==> config.mk <==
export PLATFORM = asap7
export DESIGN_NAME = move_extractor_flat
export DESIGN_NICKNAME = d
export VERILOG_FILES = /design/src/rtl/move_extractor_pkg.sv /design/src/rtl/move_extractor_if.sv /design/src/rtl/move_extractor_classifier.sv /design/src/rtl/move_extractor.sv /design/src/flat_wrapper.sv
export SDC_FILE = /design/constraint.sdc
export NUM_CORES = 1
export LEC_CHECK = 0
export ABC_AREA = 1
export BUFFER_PORTS_ARGS = -buffer_cell BUFx2_ASAP7_75t_R
export CORE_ASPECT_RATIO = 0.9
export CORE_MARGIN = 0.75
export CORE_UTILIZATION = 60
export CORNER = WC
export DETAILED_ROUTE_END_ITERATION = 8
export PLACE_DENSITY = 0.89
export REMOVE_ABC_BUFFERS = 1
export SYNTH_ARGS = -nofsm -noshare
export SYNTH_HDL_FRONTEND = slang
export SYNTH_HIERARCHICAL = 1
export SYNTH_MINIMUM_KEEP_SIZE = 0
export SYNTH_SLANG_ARGS = --single-unit
export TNS_END_PERCENT = 5
==> constraint.sdc <==
# times in ps, capacitances in fF
create_clock -name clk -period 1200 [get_ports clk]
set_clock_uncertainty 15 [all_clocks]
set_input_delay 180 -clock clk [delete_from_list [all_inputs] [get_ports clk]]
set_output_delay 180 -clock clk [all_outputs]
set_load 1 [all_outputs]
==> src/rtl/move_extractor_pkg.sv <==
// Shared chess codes for the move extractor slice.
// Piece words are {colour, type[4:0]}.
package chess_pkg;

  localparam logic [4:0] T_EMPTY  = 5'b00000;
  localparam logic [4:0] T_KNIGHT = 5'b00001;
  localparam logic [4:0] T_PAWN   = 5'b00010;
  localparam logic [4:0] T_KING   = 5'b00100;
  localparam logic [4:0] T_BISHOP = 5'b01000;
  localparam logic [4:0] T_ROOK   = 5'b10000;
  localparam logic [4:0] T_QUEEN  = 5'b11000;

  localparam logic [5:0] P_NONE   = 6'b000000;
  localparam logic [5:0] P_PAWN   = 6'b000001;
  localparam logic [5:0] P_ROOK   = 6'b000010;
  localparam logic [5:0] P_KNIGHT = 6'b000100;
  localparam logic [5:0] P_BISHOP = 6'b001000;
  localparam logic [5:0] P_QUEEN  = 6'b010000;
  localparam logic [5:0] P_KING   = 6'b100000;

  localparam logic [2:0] C_NONE = 3'b001;
  localparam logic [2:0] C_QS   = 3'b010;
  localparam logic [2:0] C_KS   = 3'b100;

  localparam logic [4:0] EP_NONE = 5'b00001;
  localparam logic [4:0] EP_UL   = 5'b00010;
  localparam logic [4:0] EP_UR   = 5'b00100;
  localparam logic [4:0] EP_DL   = 5'b01000;
  localparam logic [4:0] EP_DR   = 5'b10000;

  typedef enum logic [2:0] {
    S_IDLE,
    S_SCAN,
    S_DRAIN,
    S_CLASSIFY,
    S_DONE
  } state_t;

  function automatic logic [5:0] pieceOneHot(
    input logic [4:0] t
  );
    case (t)
      T_PAWN:   return P_PAWN;
      T_ROOK:   return P_ROOK;
      T_KNIGHT: return P_KNIGHT;
      T_BISHOP: return P_BISHOP;
      T_QUEEN:  return P_QUEEN;
      T_KING:   return P_KING;
      default:  return P_NONE;
    endcase
  endfunction

endpackage

==> src/rtl/move_extractor_if.sv <==
// Board snapshot read port: address out, old/new square
// contents back one cycle later.
interface move_extractor_if;
  logic       rd_en;
  logic [5:0] sq_addr;
  logic [5:0] old_piece;
  logic [5:0] new_piece;

  modport master (
    output rd_en, sq_addr,
    input  old_piece, new_piece
  );

  modport slave (
    input  rd_en, sq_addr,
    output old_piece, new_piece
  );
endinterface

==> src/rtl/move_extractor_classifier.sv <==
// Per-square change classifier: own vacated, own arrived,
// opponent vacated, or an illegal change.
module square_diff_classifier
  import chess_pkg::*;
(
  input  logic [5:0] oldPiece,
  input  logic [5:0] newPiece,
  input  logic       moverColor,
  output logic       isVo,
  output logic       isAo,
  output logic       isVx,
  output logic       illegal
);
  logic changed;
  logic oldOcc;
  logic newOcc;

  assign changed = oldPiece != newPiece;
  assign oldOcc  = oldPiece[4:0] != T_EMPTY;
  assign newOcc  = newPiece[4:0] != T_EMPTY;

  assign isVo = changed && oldOcc && !newOcc &&
                oldPiece[5] == moverColor;
  assign isAo = changed && newOcc &&
                newPiece[5] == moverColor;
  assign isVx = changed && oldOcc && !newOcc &&
                oldPiece[5] != moverColor;
  assign illegal = changed && !(isVo || isAo || isVx);
endmodule

==> src/rtl/move_extractor.sv <==
// Scans before/after boards and rebuilds the move
// descriptor consumed by the board updater.
module move_extractor
  import chess_pkg::*;
(
  input  logic              clk,
  input  logic              clear,
  input  logic              start,
  input  logic              moverColor,
  move_extractor_if.master  bus,
  output logic              busy,
  output logic              valid,
  output logic              error,
  output logic [63:0]       initialPosition,
  output logic [63:0]       movedPosition,
  output logic [5:0]        movingPiece,
  output logic [5:0]        capturedPiece,
  output logic [2:0]        castling,
  output logic [4:0]        enpassant
);
  state_t     state, nextState;
  logic [5:0] addr, capAddr;
  logic       capV, errFlag;
  logic [1:0] voCnt, aoCnt;
  logic       vxCnt;
  logic [5:0] voIdx [2];
  logic [4:0] voType [2];
  logic [5:0] aoIdx [2];
  logic [4:0] aoType [2];
  logic [5:0] aoOld0, vxIdx;
  logic [4:0] vxType;
  logic       isVo, isAo, isVx, illegal;

  square_diff_classifier u_cls (
    .oldPiece   (bus.old_piece),
    .newPiece   (bus.new_piece),
    .moverColor (moverColor),
    .isVo       (isVo),
    .isAo       (isAo),
    .isVx       (isVx),
    .illegal    (illegal)
  );

  assign bus.rd_en   = state == S_SCAN;
  assign bus.sq_addr = addr;
  assign busy        = state != S_IDLE;
  assign valid       = state == S_DONE;

  always_comb begin
    nextState = state;
    unique case (state)
      S_IDLE:     if (start) nextState = S_SCAN;
      S_SCAN:     if (addr == 6'd63) nextState = S_DRAIN;
      S_DRAIN:    nextState = S_CLASSIFY;
      S_CLASSIFY: nextState = S_DONE;
      S_DONE:     nextState = S_IDLE;
      default:    nextState = S_IDLE;
    endcase
  end

  // Final decode from the captured records
  logic       kv0, ka0, kvOk, kaOk;
  logic [5:0] kvIdx, kaIdx;
  logic [4:0] rvType, raType;
  logic [6:0] epDiff;
  logic [4:0] epCode;
  logic       isNormal, isCastle, isEp;
  logic       castleOk, epOk, capOpp;

  assign kv0    = voType[0] == T_KING;
  assign kvOk   = kv0 || voType[1] == T_KING;
  assign kvIdx  = kv0 ? voIdx[0] : voIdx[1];
  assign rvType = kv0 ? voType[1] : voType[0];
  assign ka0    = aoType[0] == T_KING;
  assign kaOk   = ka0 || aoType[1] == T_KING;
  assign kaIdx  = ka0 ? aoIdx[0] : aoIdx[1];
  assign raType = ka0 ? aoType[1] : aoType[0];
  assign epDiff = {1'b0, aoIdx[0]} - {1'b0, voIdx[0]};

  always_comb begin
    case (epDiff)
      7'd7:    epCode = EP_UL;
      7'd9:    epCode = EP_UR;
      7'h77:   epCode = EP_DL;
      7'h79:   epCode = EP_DR;
      default: epCode = EP_NONE;
    endcase
  end

  assign isNormal = !errFlag && voCnt == 2'd1 &&
                    aoCnt == 2'd1 && !vxCnt;
  assign isCastle = !errFlag && voCnt == 2'd2 &&
                    aoCnt == 2'd2 && !vxCnt;
  assign isEp     = !errFlag && voCnt == 2'd1 &&
                    aoCnt == 2'd1 && vxCnt;
  assign castleOk = kvOk && kaOk &&
                    rvType == T_ROOK &&
                    raType == T_ROOK &&
                    kvIdx[2:0] == 3'd4 &&
                    kaIdx[5:3] == kvIdx[5:3] &&
                    (kaIdx[2:0] == 3'd6 ||
                     kaIdx[2:0] == 3'd2);
  assign epOk = voType[0] == T_PAWN &&
                aoType[0] == T_PAWN &&
                aoOld0[4:0] == T_EMPTY &&
                vxType == T_PAWN &&
                vxIdx == {voIdx[0][5:3], aoIdx[0][2:0]} &&
                epCode != EP_NONE;
  assign capOpp = aoOld0[4:0] != T_EMPTY &&
                  aoOld0[5] != moverColor;

  logic       dErr;
  logic [5:0] dFrom, dTo, dMov, dCap;
  logic [2:0] dCast;
  logic [4:0] dEp;

  always_comb begin
    dErr  = 1'b1;
    dFrom = '0;
    dTo   = '0;
    dMov  = P_NONE;
    dCap  = P_NONE;
    dCast = C_NONE;
    dEp   = EP_NONE;
    unique case (1'b1)
      isNormal: begin
        dMov  = pieceOneHot(voType[0]);
        dErr  = dMov == P_NONE;
        dFrom = voIdx[0];
        dTo   = aoIdx[0];
        if (capOpp) dCap = pieceOneHot(aoOld0[4:0]);
      end
      isCastle: begin
        dErr  = !castleOk;
        dFrom = kvIdx;
        dTo   = kaIdx;
        dMov  = P_KING;
        dCast = (kaIdx[2:0] == 3'd6) ? C_KS : C_QS;
      end
      isEp: begin
        dErr  = !epOk;
        dFrom = voIdx[0];
        dTo   = aoIdx[0];
        dMov  = P_PAWN;
        dCap  = P_PAWN;
        dEp   = epCode;
      end
      default: ;
    endcase
  end

  always_ff @(posedge clk) begin
    if (clear) begin
      state           <= S_IDLE;
      addr            <= '0;
      capAddr         <= '0;
      capV            <= 1'b0;
      voCnt           <= '0;
      aoCnt           <= '0;
      vxCnt           <= 1'b0;
      errFlag         <= 1'b0;
      error           <= 1'b0;
      initialPosition <= '0;
      movedPosition   <= '0;
      movingPiece     <= P_NONE;
      capturedPiece   <= P_NONE;
      castling        <= C_NONE;
      enpassant       <= EP_NONE;
    end else begin
      state   <= nextState;
      capV    <= state == S_SCAN;
      capAddr <= addr;
      if (state == S_SCAN) addr <= addr + 6'd1;
      if (state == S_IDLE && start) begin
        voCnt           <= '0;
        aoCnt           <= '0;
        vxCnt           <= 1'b0;
        errFlag         <= 1'b0;
        error           <= 1'b0;
        initialPosition <= '0;
        movedPosition   <= '0;
        movingPiece     <= P_NONE;
        capturedPiece   <= P_NONE;
        castling        <= C_NONE;
        enpassant       <= EP_NONE;
      end
      if (capV) begin
        if (illegal) errFlag <= 1'b1;
        if (isVo) begin
          if (voCnt == 2'd2) errFlag <= 1'b1;
          else begin
            voIdx[voCnt[0]]  <= capAddr;
            voType[voCnt[0]] <= bus.old_piece[4:0];
            voCnt            <= voCnt + 2'd1;
          end
        end
        if (isAo) begin
          if (aoCnt == 2'd2) errFlag <= 1'b1;
          else begin
            aoIdx[aoCnt[0]]  <= capAddr;
            aoType[aoCnt[0]] <= bus.new_piece[4:0];
            if (aoCnt == 2'd0) aoOld0 <= bus.old_piece;
            aoCnt            <= aoCnt + 2'd1;
          end
        end
        if (isVx) begin
          if (vxCnt) errFlag <= 1'b1;
          else begin
            vxIdx  <= capAddr;
            vxType <= bus.old_piece[4:0];
            vxCnt  <= 1'b1;
          end
        end
      end
      if (state == S_CLASSIFY) begin
        error           <= dErr;
        initialPosition <= dErr ? '0 : 64'd1 << dFrom;
        movedPosition   <= dErr ? '0 : 64'd1 << dTo;
        movingPiece     <= dErr ? P_NONE : dMov;
        capturedPiece   <= dErr ? P_NONE : dCap;
        castling        <= dErr ? C_NONE : dCast;
        enpassant       <= dErr ? EP_NONE : dEp;
      end
    end
  end
endmodule
==> src/flat_wrapper.sv <==
// flat-port wrapper written by rule: the top's interface ports become plain ports
module move_extractor_flat import chess_pkg::*;
  (clk, clear, start, moverColor, busy, valid, error, initialPosition, movedPosition, movingPiece, capturedPiece, castling, enpassant, bus_rd_en, bus_sq_addr, bus_old_piece, bus_new_piece);
  move_extractor_if bus_i ();
  input  logic clk;
  input  logic clear;
  input  logic start;
  input  logic moverColor;
  output logic busy;
  output logic valid;
  output logic error;
  output logic [63:0] initialPosition;
  output logic [63:0] movedPosition;
  output logic [5:0] movingPiece;
  output logic [5:0] capturedPiece;
  output logic [2:0] castling;
  output logic [4:0] enpassant;
  output wire logic [$bits(bus_i.rd_en)-1:0] bus_rd_en;
  output wire logic [$bits(bus_i.sq_addr)-1:0] bus_sq_addr;
  input wire logic [$bits(bus_i.old_piece)-1:0] bus_old_piece;
  input wire logic [$bits(bus_i.new_piece)-1:0] bus_new_piece;
  assign bus_rd_en = bus_i.rd_en;
  assign bus_sq_addr = bus_i.sq_addr;
  assign bus_i.old_piece = bus_old_piece;
  assign bus_i.new_piece = bus_new_piece;
  move_extractor u_core (.clk(clk), .clear(clear), .start(start), .moverColor(moverColor), .bus(bus_i), .busy(busy), .valid(valid), .error(error), .initialPosition(initialPosition), .movedPosition(movedPosition), .movingPiece(movingPiece), .capturedPiece(capturedPiece), .castling(castling), .enpassant(enpassant));
endmodule
==> summary.md, run 1 <==
| Metric | Value |
|---|---|
| Pwr Density | `1999 nW/um^2` |
| Initial drt markers | `285` |
| Worst setup startpoint | `u_core/voIdx[0][0]` |
| Reg-to-reg slack, setup | `337 ps` |
| RSZ-0062 raised after global routing | `false` |
| Final Max Tran Viols | `0` |
| # fillers | `1489` |
| Largest net degree at the start of global routing | `72` |
| CTS Buf Count | `28` |
| Area Overhead vs Synth | `8.305%` |
| First drt pass iteration count | `4` |
| CP Launch Type | `flip-flop` |
| I/O Pins | `174` |
| Post-synth ARST share | `0%` |
| Complex-gate fraction of the synthesized area | `16.33%` |
| Worst Min Path Start | `bus_old_piece[5]` |
| Vias in the first global route | `12072` |
| Largest family of logic cells by synthesized area | `simple AND/OR/NAND/NOR gates` |
| Worst Path Class, Setup | `reg -> reg` |
| Hold Path Depth | `2` |
| Register area share after synthesis | `34.62%` |
| Reg2reg start | `u_core/voIdx[0][0]` |
| Top FF cell, synth | `DFFHQNx1` |
| Post-CTS Hold Buffers | `0` |
| IO Port Bufs | `173` |
| Layout cell share with drive strength beyond 1 | `19.04%` |
| CTS tree | `done` |
| Synth area leader | `DFFHQNx1` |
| Overflow left after global routing | `0` |
| Final wirelength | `3707 um` |
| Synthesized-area fraction occupied by adder cells | `0.1045%` |
| Rows | `63` |
| Drt via density | `7.230` |
| Post-CTS sizing | `0` |
| Residual DRC | `0` |
| Top post-synthesis cells by area | `DFFHQNx1 (35%), NAND3x1 (12%), AOI21x1 (9.5%), NAND2x1 (9.0%), INVx1 (5.4%)` |
| Worst path arrival time | `962 ps` |
| Detailed-route via count | `13100` |
| Pleak | `2546 nW` |
| Cell Area, Synth | `195.4 um^2` |
| Highest Clock Rate | `1.159 GHz` |
| Tot GR Track Use | `11.45%` |
| #FFs+latches synth | `232` |
| RR Endpoint | `u_core/initialPosition[54]` |
| Starting density of the core | `60.43%` |
| Post-CTS setup repair buffer count | `0` |
| Dpl hpwl | `2648 um` |
| Non-Filler Instances | `1812` |
| Fraction of synthesized cell area in xor and xnor cells | `2.112%` |
| Synth warn | `34` |
| Post-Place Cells | `1760` |
| Die Wd | `20.52 um` |
| Max VDD drop | `0.8423 mV` |
| Core ar. | `323.3 um^2` |
| Setup Viol. Count Final | `0` |
| Mapped Cells | `1546` |
| Clock slew at the register clock pins of the worst setup and hold paths | `24 ps` |
| Nets | `1681` |
| Worst R2R Path Depth | `16` |
| Crit share post-route | `71.91%` |
| Root buf cell | `BUFx4` |
| N_diodes | `0` |
| Max-Slew Margin vs Limit | `12.74%` |
| Die Span Y | `18.62 um` |
| Die Area | `382.1 um^2` |
| GPL Wtd Cong | `0.5783` |
| First-pass GRT wire length | `5890 um` |
| Max FO, Critical Path | `62` |
| Worst slew pin tran | `279.2 ps` |
| Skew-Pair Late Insertion Delay | `150 ps` |
| Post-synthesis simple-gate area fraction | `36.23%` |
| Commonest non-fill, non-tap cell in the layout | `INVx1` |
| PnR worst setup slack | `337.1 ps` |
| Fin. Hold Viols | `0` |
| Critical Path Sink Type | `flip-flop` |
| Mapped Avg Cell Area | `0.1264 um^2` |
| Sinks on Clock Net | `232` |
| H-tree levels | `1` |
| Required time worst endpoint | `1299 ps` |
| Most frequent cells in the layout | `INVx1 (243), DFFHQNx1 (232), NAND2x1 (202), BUFx2 (192), AOI21x1 (159)` |
| DR WL/cell | `2.046 um` |
| Min Tclk post-route | `862.9 ps` |
| Max-cap violations | `0` |
| Yosys top cell area share | `34.62%` |
| Longest Clk Path Bufs | `3` |
| Worst slack at placement | `361.4 ps` |
| Outcome | `complete, no violations` |
| ANT nets after route | `0` |
| Cell variety after synth | `41` |
| Hold Path Sink | `u_core/aoOld0[5]` |
| HP Class | `in -> reg` |
-- sequential cells by signal, indices dropped and copies added, names as in the netlist, 6 cells and up --
register                count
u_core/vxIdx                6
u_core/capAddr              6
u_core/voIdx               12
u_core/bus.sq_addr          6
u_core/aoType              10
u_core/initialPosition     64
u_core/aoOld0               6
u_core/movingPiece          6
u_core/movedPosition       64
u_core/voType              10
u_core/capturedPiece        6
u_core/aoIdx               12
-- routing by layer --
layer | vias to the layer above | wire [um] | global-route usage, %
M6 | 0 | 0 | 0
M3 | 797 | 1801 | 23.41
M1 | 5184 | - | -
M5 | 0 | 112 | 2.321
M7 | - | 0 | 0
M2 | 6992 | 1415 | 26.98
M4 | 127 | 377 | 2.964
-- synthesized netlist by cell type (9+ instances only) --
cell and count:
BUFx3 14, XOR2x2 9, OAI21x1 22, AOI21x1 159, OR3x1 9, AND3x1 48
NAND2x1 202, NAND3x1 150, AND2x2 32, INVx1 243, AND4x1 45, BUFx2 80
NOR3x1 31, AO21x1 82, DFFHQNx1 232, NOR2x1 107
-- worst max-delay path, stage by stage, from the launching register on --
cell,delay [ps]
DFFHQNx1,98
INVx1,43
NAND2x1,34
INVx1,27
FAx1,99
INVx1,32
NAND2x1,21
NOR2x1,20
NAND2x1,21
NAND2x1,30
INVx1,20
AOI21x1,25
AOI21x1,19
NOR2x1,85
BUFx6f,120
NAND3x1,37
AOI21x1,28
-- metrics by stage --
stage	area, um^2	util [%]	total power [mW]	TNS, ps	hold WS [ps]
2_1_floorplan	185.9	-	0.2639	-77814	61.54
3_3_place_gp	204.0	63.10	0.2768	0	65.40
3_5_place_dp	204.0	63.10	0.2776	0	65.61
4_1_cts	211.6	65.45	0.4237	0	55.69
5_1_grt	211.6	65.45	0.4336	0	49.68
6_report	211.6	65.45	0.4231	0	59.21
-- worst max path at each step --
stage / cells past startpoint / end
6_report: 16 / u_core/initialPosition[54]
3_3_place_gp: 15 / u_core/capturedPiece[0]
5_1_grt: 16 / u_core/capturedPiece[0]
3_5_place_dp: 15 / u_core/capturedPiece[0]
4_1_cts: 15 / u_core/capturedPiece[0]
2_1_floorplan: 14 / u_core/error
-- final cells by class --
type	count	area, um^2	share of cell area, %
well taps	126	3.674	1.736
inverters	252	11.20	5.291
clock inverters	2	0.4228	0.1998
multi-input cells	957	107.0	50.58
flip-flops and latches	232	67.65	31.97
repair buffers	193	14.45	6.827
clock buffers	50	7.203	3.403
-- report_power, final --
group / leakage (nW) / total [mW] / switching [mW] / internal (mW)
clock: 133 / 0.151 / 0.0645 / 0.0867
combinational: 1790 / 0.0650 / 0.0396 / 0.0236
sequential: 620 / 0.207 / 0.0103 / 0.196
-- cells by family (layout without fill, tap and decap cells) --
| family | after synthesis | after routing |
|---|---|---|
| buf+inv | 357 | 497 |
| fa+ha+maj | 1 | 1 |
| compound gates | 290 | 290 |
| simple gates | 641 | 641 |
| xor+xnor | 25 | 25 |
| flops | 232 | 232 |
Note: power is estimated with default switching activity, not from simulation.
==> run 2, diff against run 1 <==
Clock period 1200 ps to 820 ps, I/O delays scaled along.
==> run 2 against run 1 <==
  * Sequential share of layout area fell by 0.19 points
  * Via count grew 0.92%
  * Die area did not move
  * Sequential cell count unchanged
  * Critical path type unchanged
  * Critical endpoint is now u_core/initialPosition[31]
==> summary.md, run 2 (synthesized netlist as in run 1, its figures left out) <==
| Metric | Value |
|---|---|
| Crit path largest cell delay | `106 ps` |
| Worst path arrival time | `858 ps` |
| CTS Buf Count | `29` |
| Worst Min Path Start | `bus_new_piece[0]` |
| HP Class | `in -> reg` |
| Post-CTS Hold Buffers | `0` |
| Skew-Pair Late Insertion Delay | `150 ps` |
| Worst setup startpoint | `u_core/voIdx[0][0]` |
| First-pass GRT wire length | `5983 um` |
| Die Area | `382.1 um^2` |
| Crit share post-route | `92.18%` |
| RSZ-0062 raised after global routing | `false` |
| Rows | `63` |
| Post-Place Cells | `1773` |
| Fin Setup TNS | `0 ps` |
| CP max-delay cell | `BUFx5` |
| Worst slack at placement | `79.84 ps` |
| Reg2reg start | `u_core/voIdx[0][0]` |
| Max VDD drop | `1.296 mV` |
| Area Overhead vs Synth | `8.939%` |
| Drt via density | `7.248` |
| N_diodes | `0` |
| Post-CTS sizing | `0` |
| Post-CTS setup repair buffer count | `0` |
| Die Wd | `20.52 um` |
| Min Tclk post-route | `755.9 ps` |
| ANT nets after route | `0` |
| Reg-to-reg slack, setup | `64 ps` |
| GPL Wtd Cong | `0.5915` |
| I/O Pins | `174` |
| Longest Clk Path Bufs | `3` |
| Non-Filler Instances | `1824` |
| Highest Clock Rate | `1.323 GHz` |
| Required time worst endpoint | `922 ps` |
| Overflow left after global routing | `0` |
| PnR worst setup slack | `64.11 ps` |
| Starting density of the core | `60.43%` |
| Core ar. | `323.3 um^2` |
| Initial drt markers | `279` |
| Pwr Density | `2947 nW/um^2` |
| Clock slew at the register clock pins of the worst setup and hold paths | `24 ps` |
| Max-Slew Margin vs Limit | `15.82%` |
| Dpl hpwl | `2694 um` |
| Power Total | `0.6273 mW` |
| Outcome | `complete, no violations` |
| Critical Path Sink Type | `flip-flop` |
| Sinks on Clock Net | `232` |
| CP Launch Type | `flip-flop` |
| Tot GR Track Use | `11.60%` |
| Fin. Hold Viols | `0` |
| IO Port Bufs | `173` |
| Detailed-route via count | `13220` |
| First drt pass iteration count | `4` |
| Final wirelength | `3737 um` |
| Vias in the first global route | `12221` |
| Worst Path Class, Setup | `reg -> reg` |
| Residual DRC | `0` |
| Die Span Y | `18.62 um` |
| Final Max Tran Viols | `0` |
| Most frequent cells in the layout | `INVx1 (243), DFFHQNx1 (232), NAND2x1 (202), BUFx2 (201), AOI21x1 (159)` |
| Root buf cell | `BUFx4` |
| H-tree levels | `1` |
| Pleak | `2591 nW` |
| Hold Path Depth | `2` |
| Max FO, Critical Path | `31` |
| Largest registers | `u_core/initialPosition x64, u_core/movedPosition x64` |
| Worst slew pin tran | `269.4 ps` |
| CTS tree | `done` |
| Largest net degree at the start of global routing | `60` |
| Nets | `1696` |
| Max-cap violations | `0` |
| Worst R2R Path Depth | `16` |
| Layout cell share with drive strength beyond 1 | `19.61%` |
| Commonest non-fill, non-tap cell in the layout | `INVx1` |
| Setup Viol. Count Final | `0` |
| DR WL/cell | `2.049 um` |
| Crit-path cells | `INVx1, NAND2x1, INVx1, FAx1, INVx1, NAND2x1, NOR2x1, NAND2x1, NAND2x1, INVx1, AOI21x1, AOI21x1, NOR2x1, BUFx5, NAND3x1, AOI21x1` |
run 2: cell count changes in the layout (fill, tap and decap cells not counted):
cell          delta
BUFx4f           -5
BUFx8            +1
BUFx10           -2
BUFx5            +3
BUFx24           +2
BUFx2            +9
BUFx6f           +1
BUFx3            +3
INVx6            +1
CKINVDCx6p67     -1
run 2: area by class of cell:
cell class / instances / area [um^2]
clock buffers: 48 / 7.407
clock inverters: 2 / 0.1895
fillers: 1487 / 110.5
inverters: 252 / 11.20
multi-input cells: 957 / 107.0
flip-flops and latches: 232 / 67.65
well taps: 126 / 3.674
repair buffers: 207 / 15.72
run 2: power breakdown:
group / leakage, nW / internal (mW) / switching, mW / total, mW
sequential: 620 / 0.287 / 0.0142 / 0.301
combinational: 1830 / 0.0358 / 0.0598 / 0.0974
clock: 140 / 0.134 / 0.0941 / 0.228
total: 2590 / 0.457 / 0.168 / 0.627
run 2: final timing paths:
path	end
max	u_core/initialPosition[31]
min	u_core/aoType[0][0]
max reg2reg	u_core/initialPosition[31]
min reg2reg	u_core/capAddr[3]
run 2: layer usage:
layer / global-route usage [%] / vias to the layer above / wire [um]
M7: 0 / - / 0
M4: 2.411 / 114 / 381
M5: 1.904 / 0 / 97
M6: 0 / 0 / 0
M3: 23.56 / 836 / 1793
M2: 28.41 / 7061 / 1465
M1: - / 5209 / -
run 2: worst max-delay path, delay by kind of cell (launching register included):
kind	cells	cell delay, ps
buf+inv	5	231
compound gates	3	70
fa+ha+maj	1	100
flops	1	99
simple gates	7	202
run 2: per-stage QoR:
step	cell area (um^2)	hold slack (ps)	utilization, %
finish	212.9	7.985	65.84
global route	212.9	0.9732	65.84
detailed placement	205.2	66.04	63.47
global placement	205.2	65.61	63.47
CTS	212.8	0.6329	65.81
floorplan	185.9	61.54	-
==> run 3, diff against run 2 <==
Settings changed: CORE_MARGIN 0.75 to 1.2, HOLD_SLACK_MARGIN set to 5.0.
==> run 3 against run 2 <==
  * Clock power barely moved
  * Combinational power barely moved
  * Non-clock buffer count rose by 2
  * Critical path type unchanged
==> summary.md, run 3 (synthesized netlist as in run 1, its figures left out) <==
| Metric | Value |
|---|---|
| Root buf cell | `BUFx4` |
| Power Total | `0.6296 mW` |
| ANT nets after route | `0` |
| First-pass GRT wire length | `6076 um` |
| Setup Viol. Count Final | `0` |
| Die Area | `418.2 um^2` |
| Starting density of the core | `61.58%` |
| Initial drt markers | `268` |
| Worst Path Class, Setup | `reg -> reg` |
| GPL Wtd Cong | `0.5913` |
| Max-Slew Margin vs Limit | `19.21%` |
| Area Overhead vs Synth | `9.133%` |
| Crit-path cells | `INVx1, NAND2x1, INVx1, FAx1, INVx1, NAND2x1, NOR2x1, NAND2x1, NAND2x1, INVx1, AOI21x1, AOI21x1, NOR2x1, BUFx5, NAND3x1, AOI21x1` |
| DR WL/cell | `2.098 um` |
| Max VDD drop | `1.356 mV` |
| Longest Clk Path Bufs | `3` |
| Fin. Hold Viols | `0` |
| Hold Slack | `11.73 ps` |
| Dpl hpwl | `2812 um` |
| Highest Clock Rate | `1.328 GHz` |
| Residual DRC | `0` |
| Buffer and inverter count on the worst path | `5` |
| CTS Buf Count | `28` |
| CP top delay family | `buffers and inverters` |
| Tot GR Track Use | `10.71%` |
| Sinks on Clock Net | `232` |
| Outcome | `complete, no violations` |
| Min Tclk post-route | `752.9 ps` |
| HP Class | `in -> reg` |
| CTS tree | `done` |
| Die Span Y | `19.52 um` |
| Final instance area | `213.2 um^2` |
| RSZ-0062 raised after global routing | `false` |
| Vias in the first global route | `12168` |
| CP Launch Type | `flip-flop` |
| Most frequent cells in the layout | `INVx1 (243), DFFHQNx1 (232), BUFx2 (203), NAND2x1 (202), AOI21x1 (159)` |
| Final wirelength | `3831 um` |
| Largest registers | `u_core/initialPosition x64, u_core/movedPosition x64` |
| Largest net degree at the start of global routing | `54` |
| IO Port Bufs | `173` |
| Crit path largest cell delay | `99 ps` |
| Fin Setup TNS | `0 ps` |
| # fillers | `1414` |
| Clock slew at the register clock pins of the worst setup and hold paths | `25 ps` |
| Required time worst endpoint | `919 ps` |
| Post-Place Cells | `1768` |
| Pleak | `2601 nW` |
| Drt via density | `7.267` |
| Worst slew pin tran | `258.5 ps` |
| Commonest non-fill, non-tap cell in the layout | `INVx1` |
| First drt pass iteration count | `4` |
| Layout cell share with drive strength beyond 1 | `19.80%` |
| Area post-placement | `205.1 um^2` |
| Critical Path Sink Type | `flip-flop` |
| Max FO, Critical Path | `42` |
| Pwr Density | `2952 nW/um^2` |
| Core ar. | `317.3 um^2` |
| Max-cap violations | `0` |
| Overflow left after global routing | `0` |
| Detailed-route via count | `13269` |
| Rows | `62` |
| Nets | `1697` |
| N_diodes | `0` |
| Final Max Tran Viols | `0` |
| Post-CTS setup repair buffer count | `0` |
| Worst path arrival time | `852 ps` |
| H-tree levels | `1` |
| Die Wd | `21.42 um` |
| I/O Pins | `174` |
| Skew-Pair Late Insertion Delay | `145 ps` |
| Non-Filler Instances | `1826` |
| Crit share post-route | `91.82%` |
| CP max-delay cell | `DFFHQNx1` |
==> run 3: worst register-to-register path, delay by kind of cell (launching register included) <==
family / cells / stage delay (ps)
AO/OA/AOI/OAI: 3 / 76
adder cells (fa/ha/maj): 1 / 98
buffers and inverters: 5 / 207
flip-flops: 1 / 99
AND/OR/NAND/NOR: 7 / 227
==> run 3: final cells by class <==
type,count,area (um^2),area share [%]
clock buffers,51,7.684,3.603
clock inverters,1,0.07290,0.03419
inverters,252,11.20,5.251
multi-input cells,957,107.0,50.19
flip-flops and latches,232,67.65,31.72
well taps,124,3.616,1.696
repair buffers,209,15.99,7.500
==> run 3: path summary, 6_finish.rpt <==
kind | depth (start not counted) | slack (ps) | to | start
worst min register to register | 1 | 68 | u_core/capAddr[2] | u_core/bus.sq_addr[2]
worst max register to register | 16 | 67 | u_core/initialPosition[13] | u_core/voIdx[0][0]
worst min-delay path | 2 | 12 | u_core/aoType[1][2] | bus_new_piece[2]
worst max-delay path | 16 | 67 | u_core/initialPosition[13] | u_core/voIdx[0][0]
==> run 3: per-stage QoR <==
stage	worst slack, ps	util, %
finish	67.10	67.21
global route	44.07	67.21
CTS	79.31	67.14
detailed placement	85.09	64.63
global placement	98.07	64.63
floorplan	-1055	-
==> run 3: report_power, final <==
part	leakage, nW	switching [mW]	internal, mW	total, mW
logic	1840	0.0598	0.0358	0.0975
clock network	142	0.0940	0.137	0.231
registers	620	0.0141	0.287	0.301
total	2600	0.168	0.459	0.630
==> run 3: metal layers <==
metal	vias to the layer above	GRT usage (%)	wire length (um)
M7	-	0	0
M6	0	0	3
M5	2	2.038	116
M4	118	2.278	382
M3	788	21.79	1870
M2	7144	25.85	1458
M1	5217	-	-
==> run 3: timing repair <==
item | 4_1_cts | 5_1_grt
gates resized for setup | 0 | 0
endpoints found under the hold margin | 9 | 5
hold buffers | 3 | 3
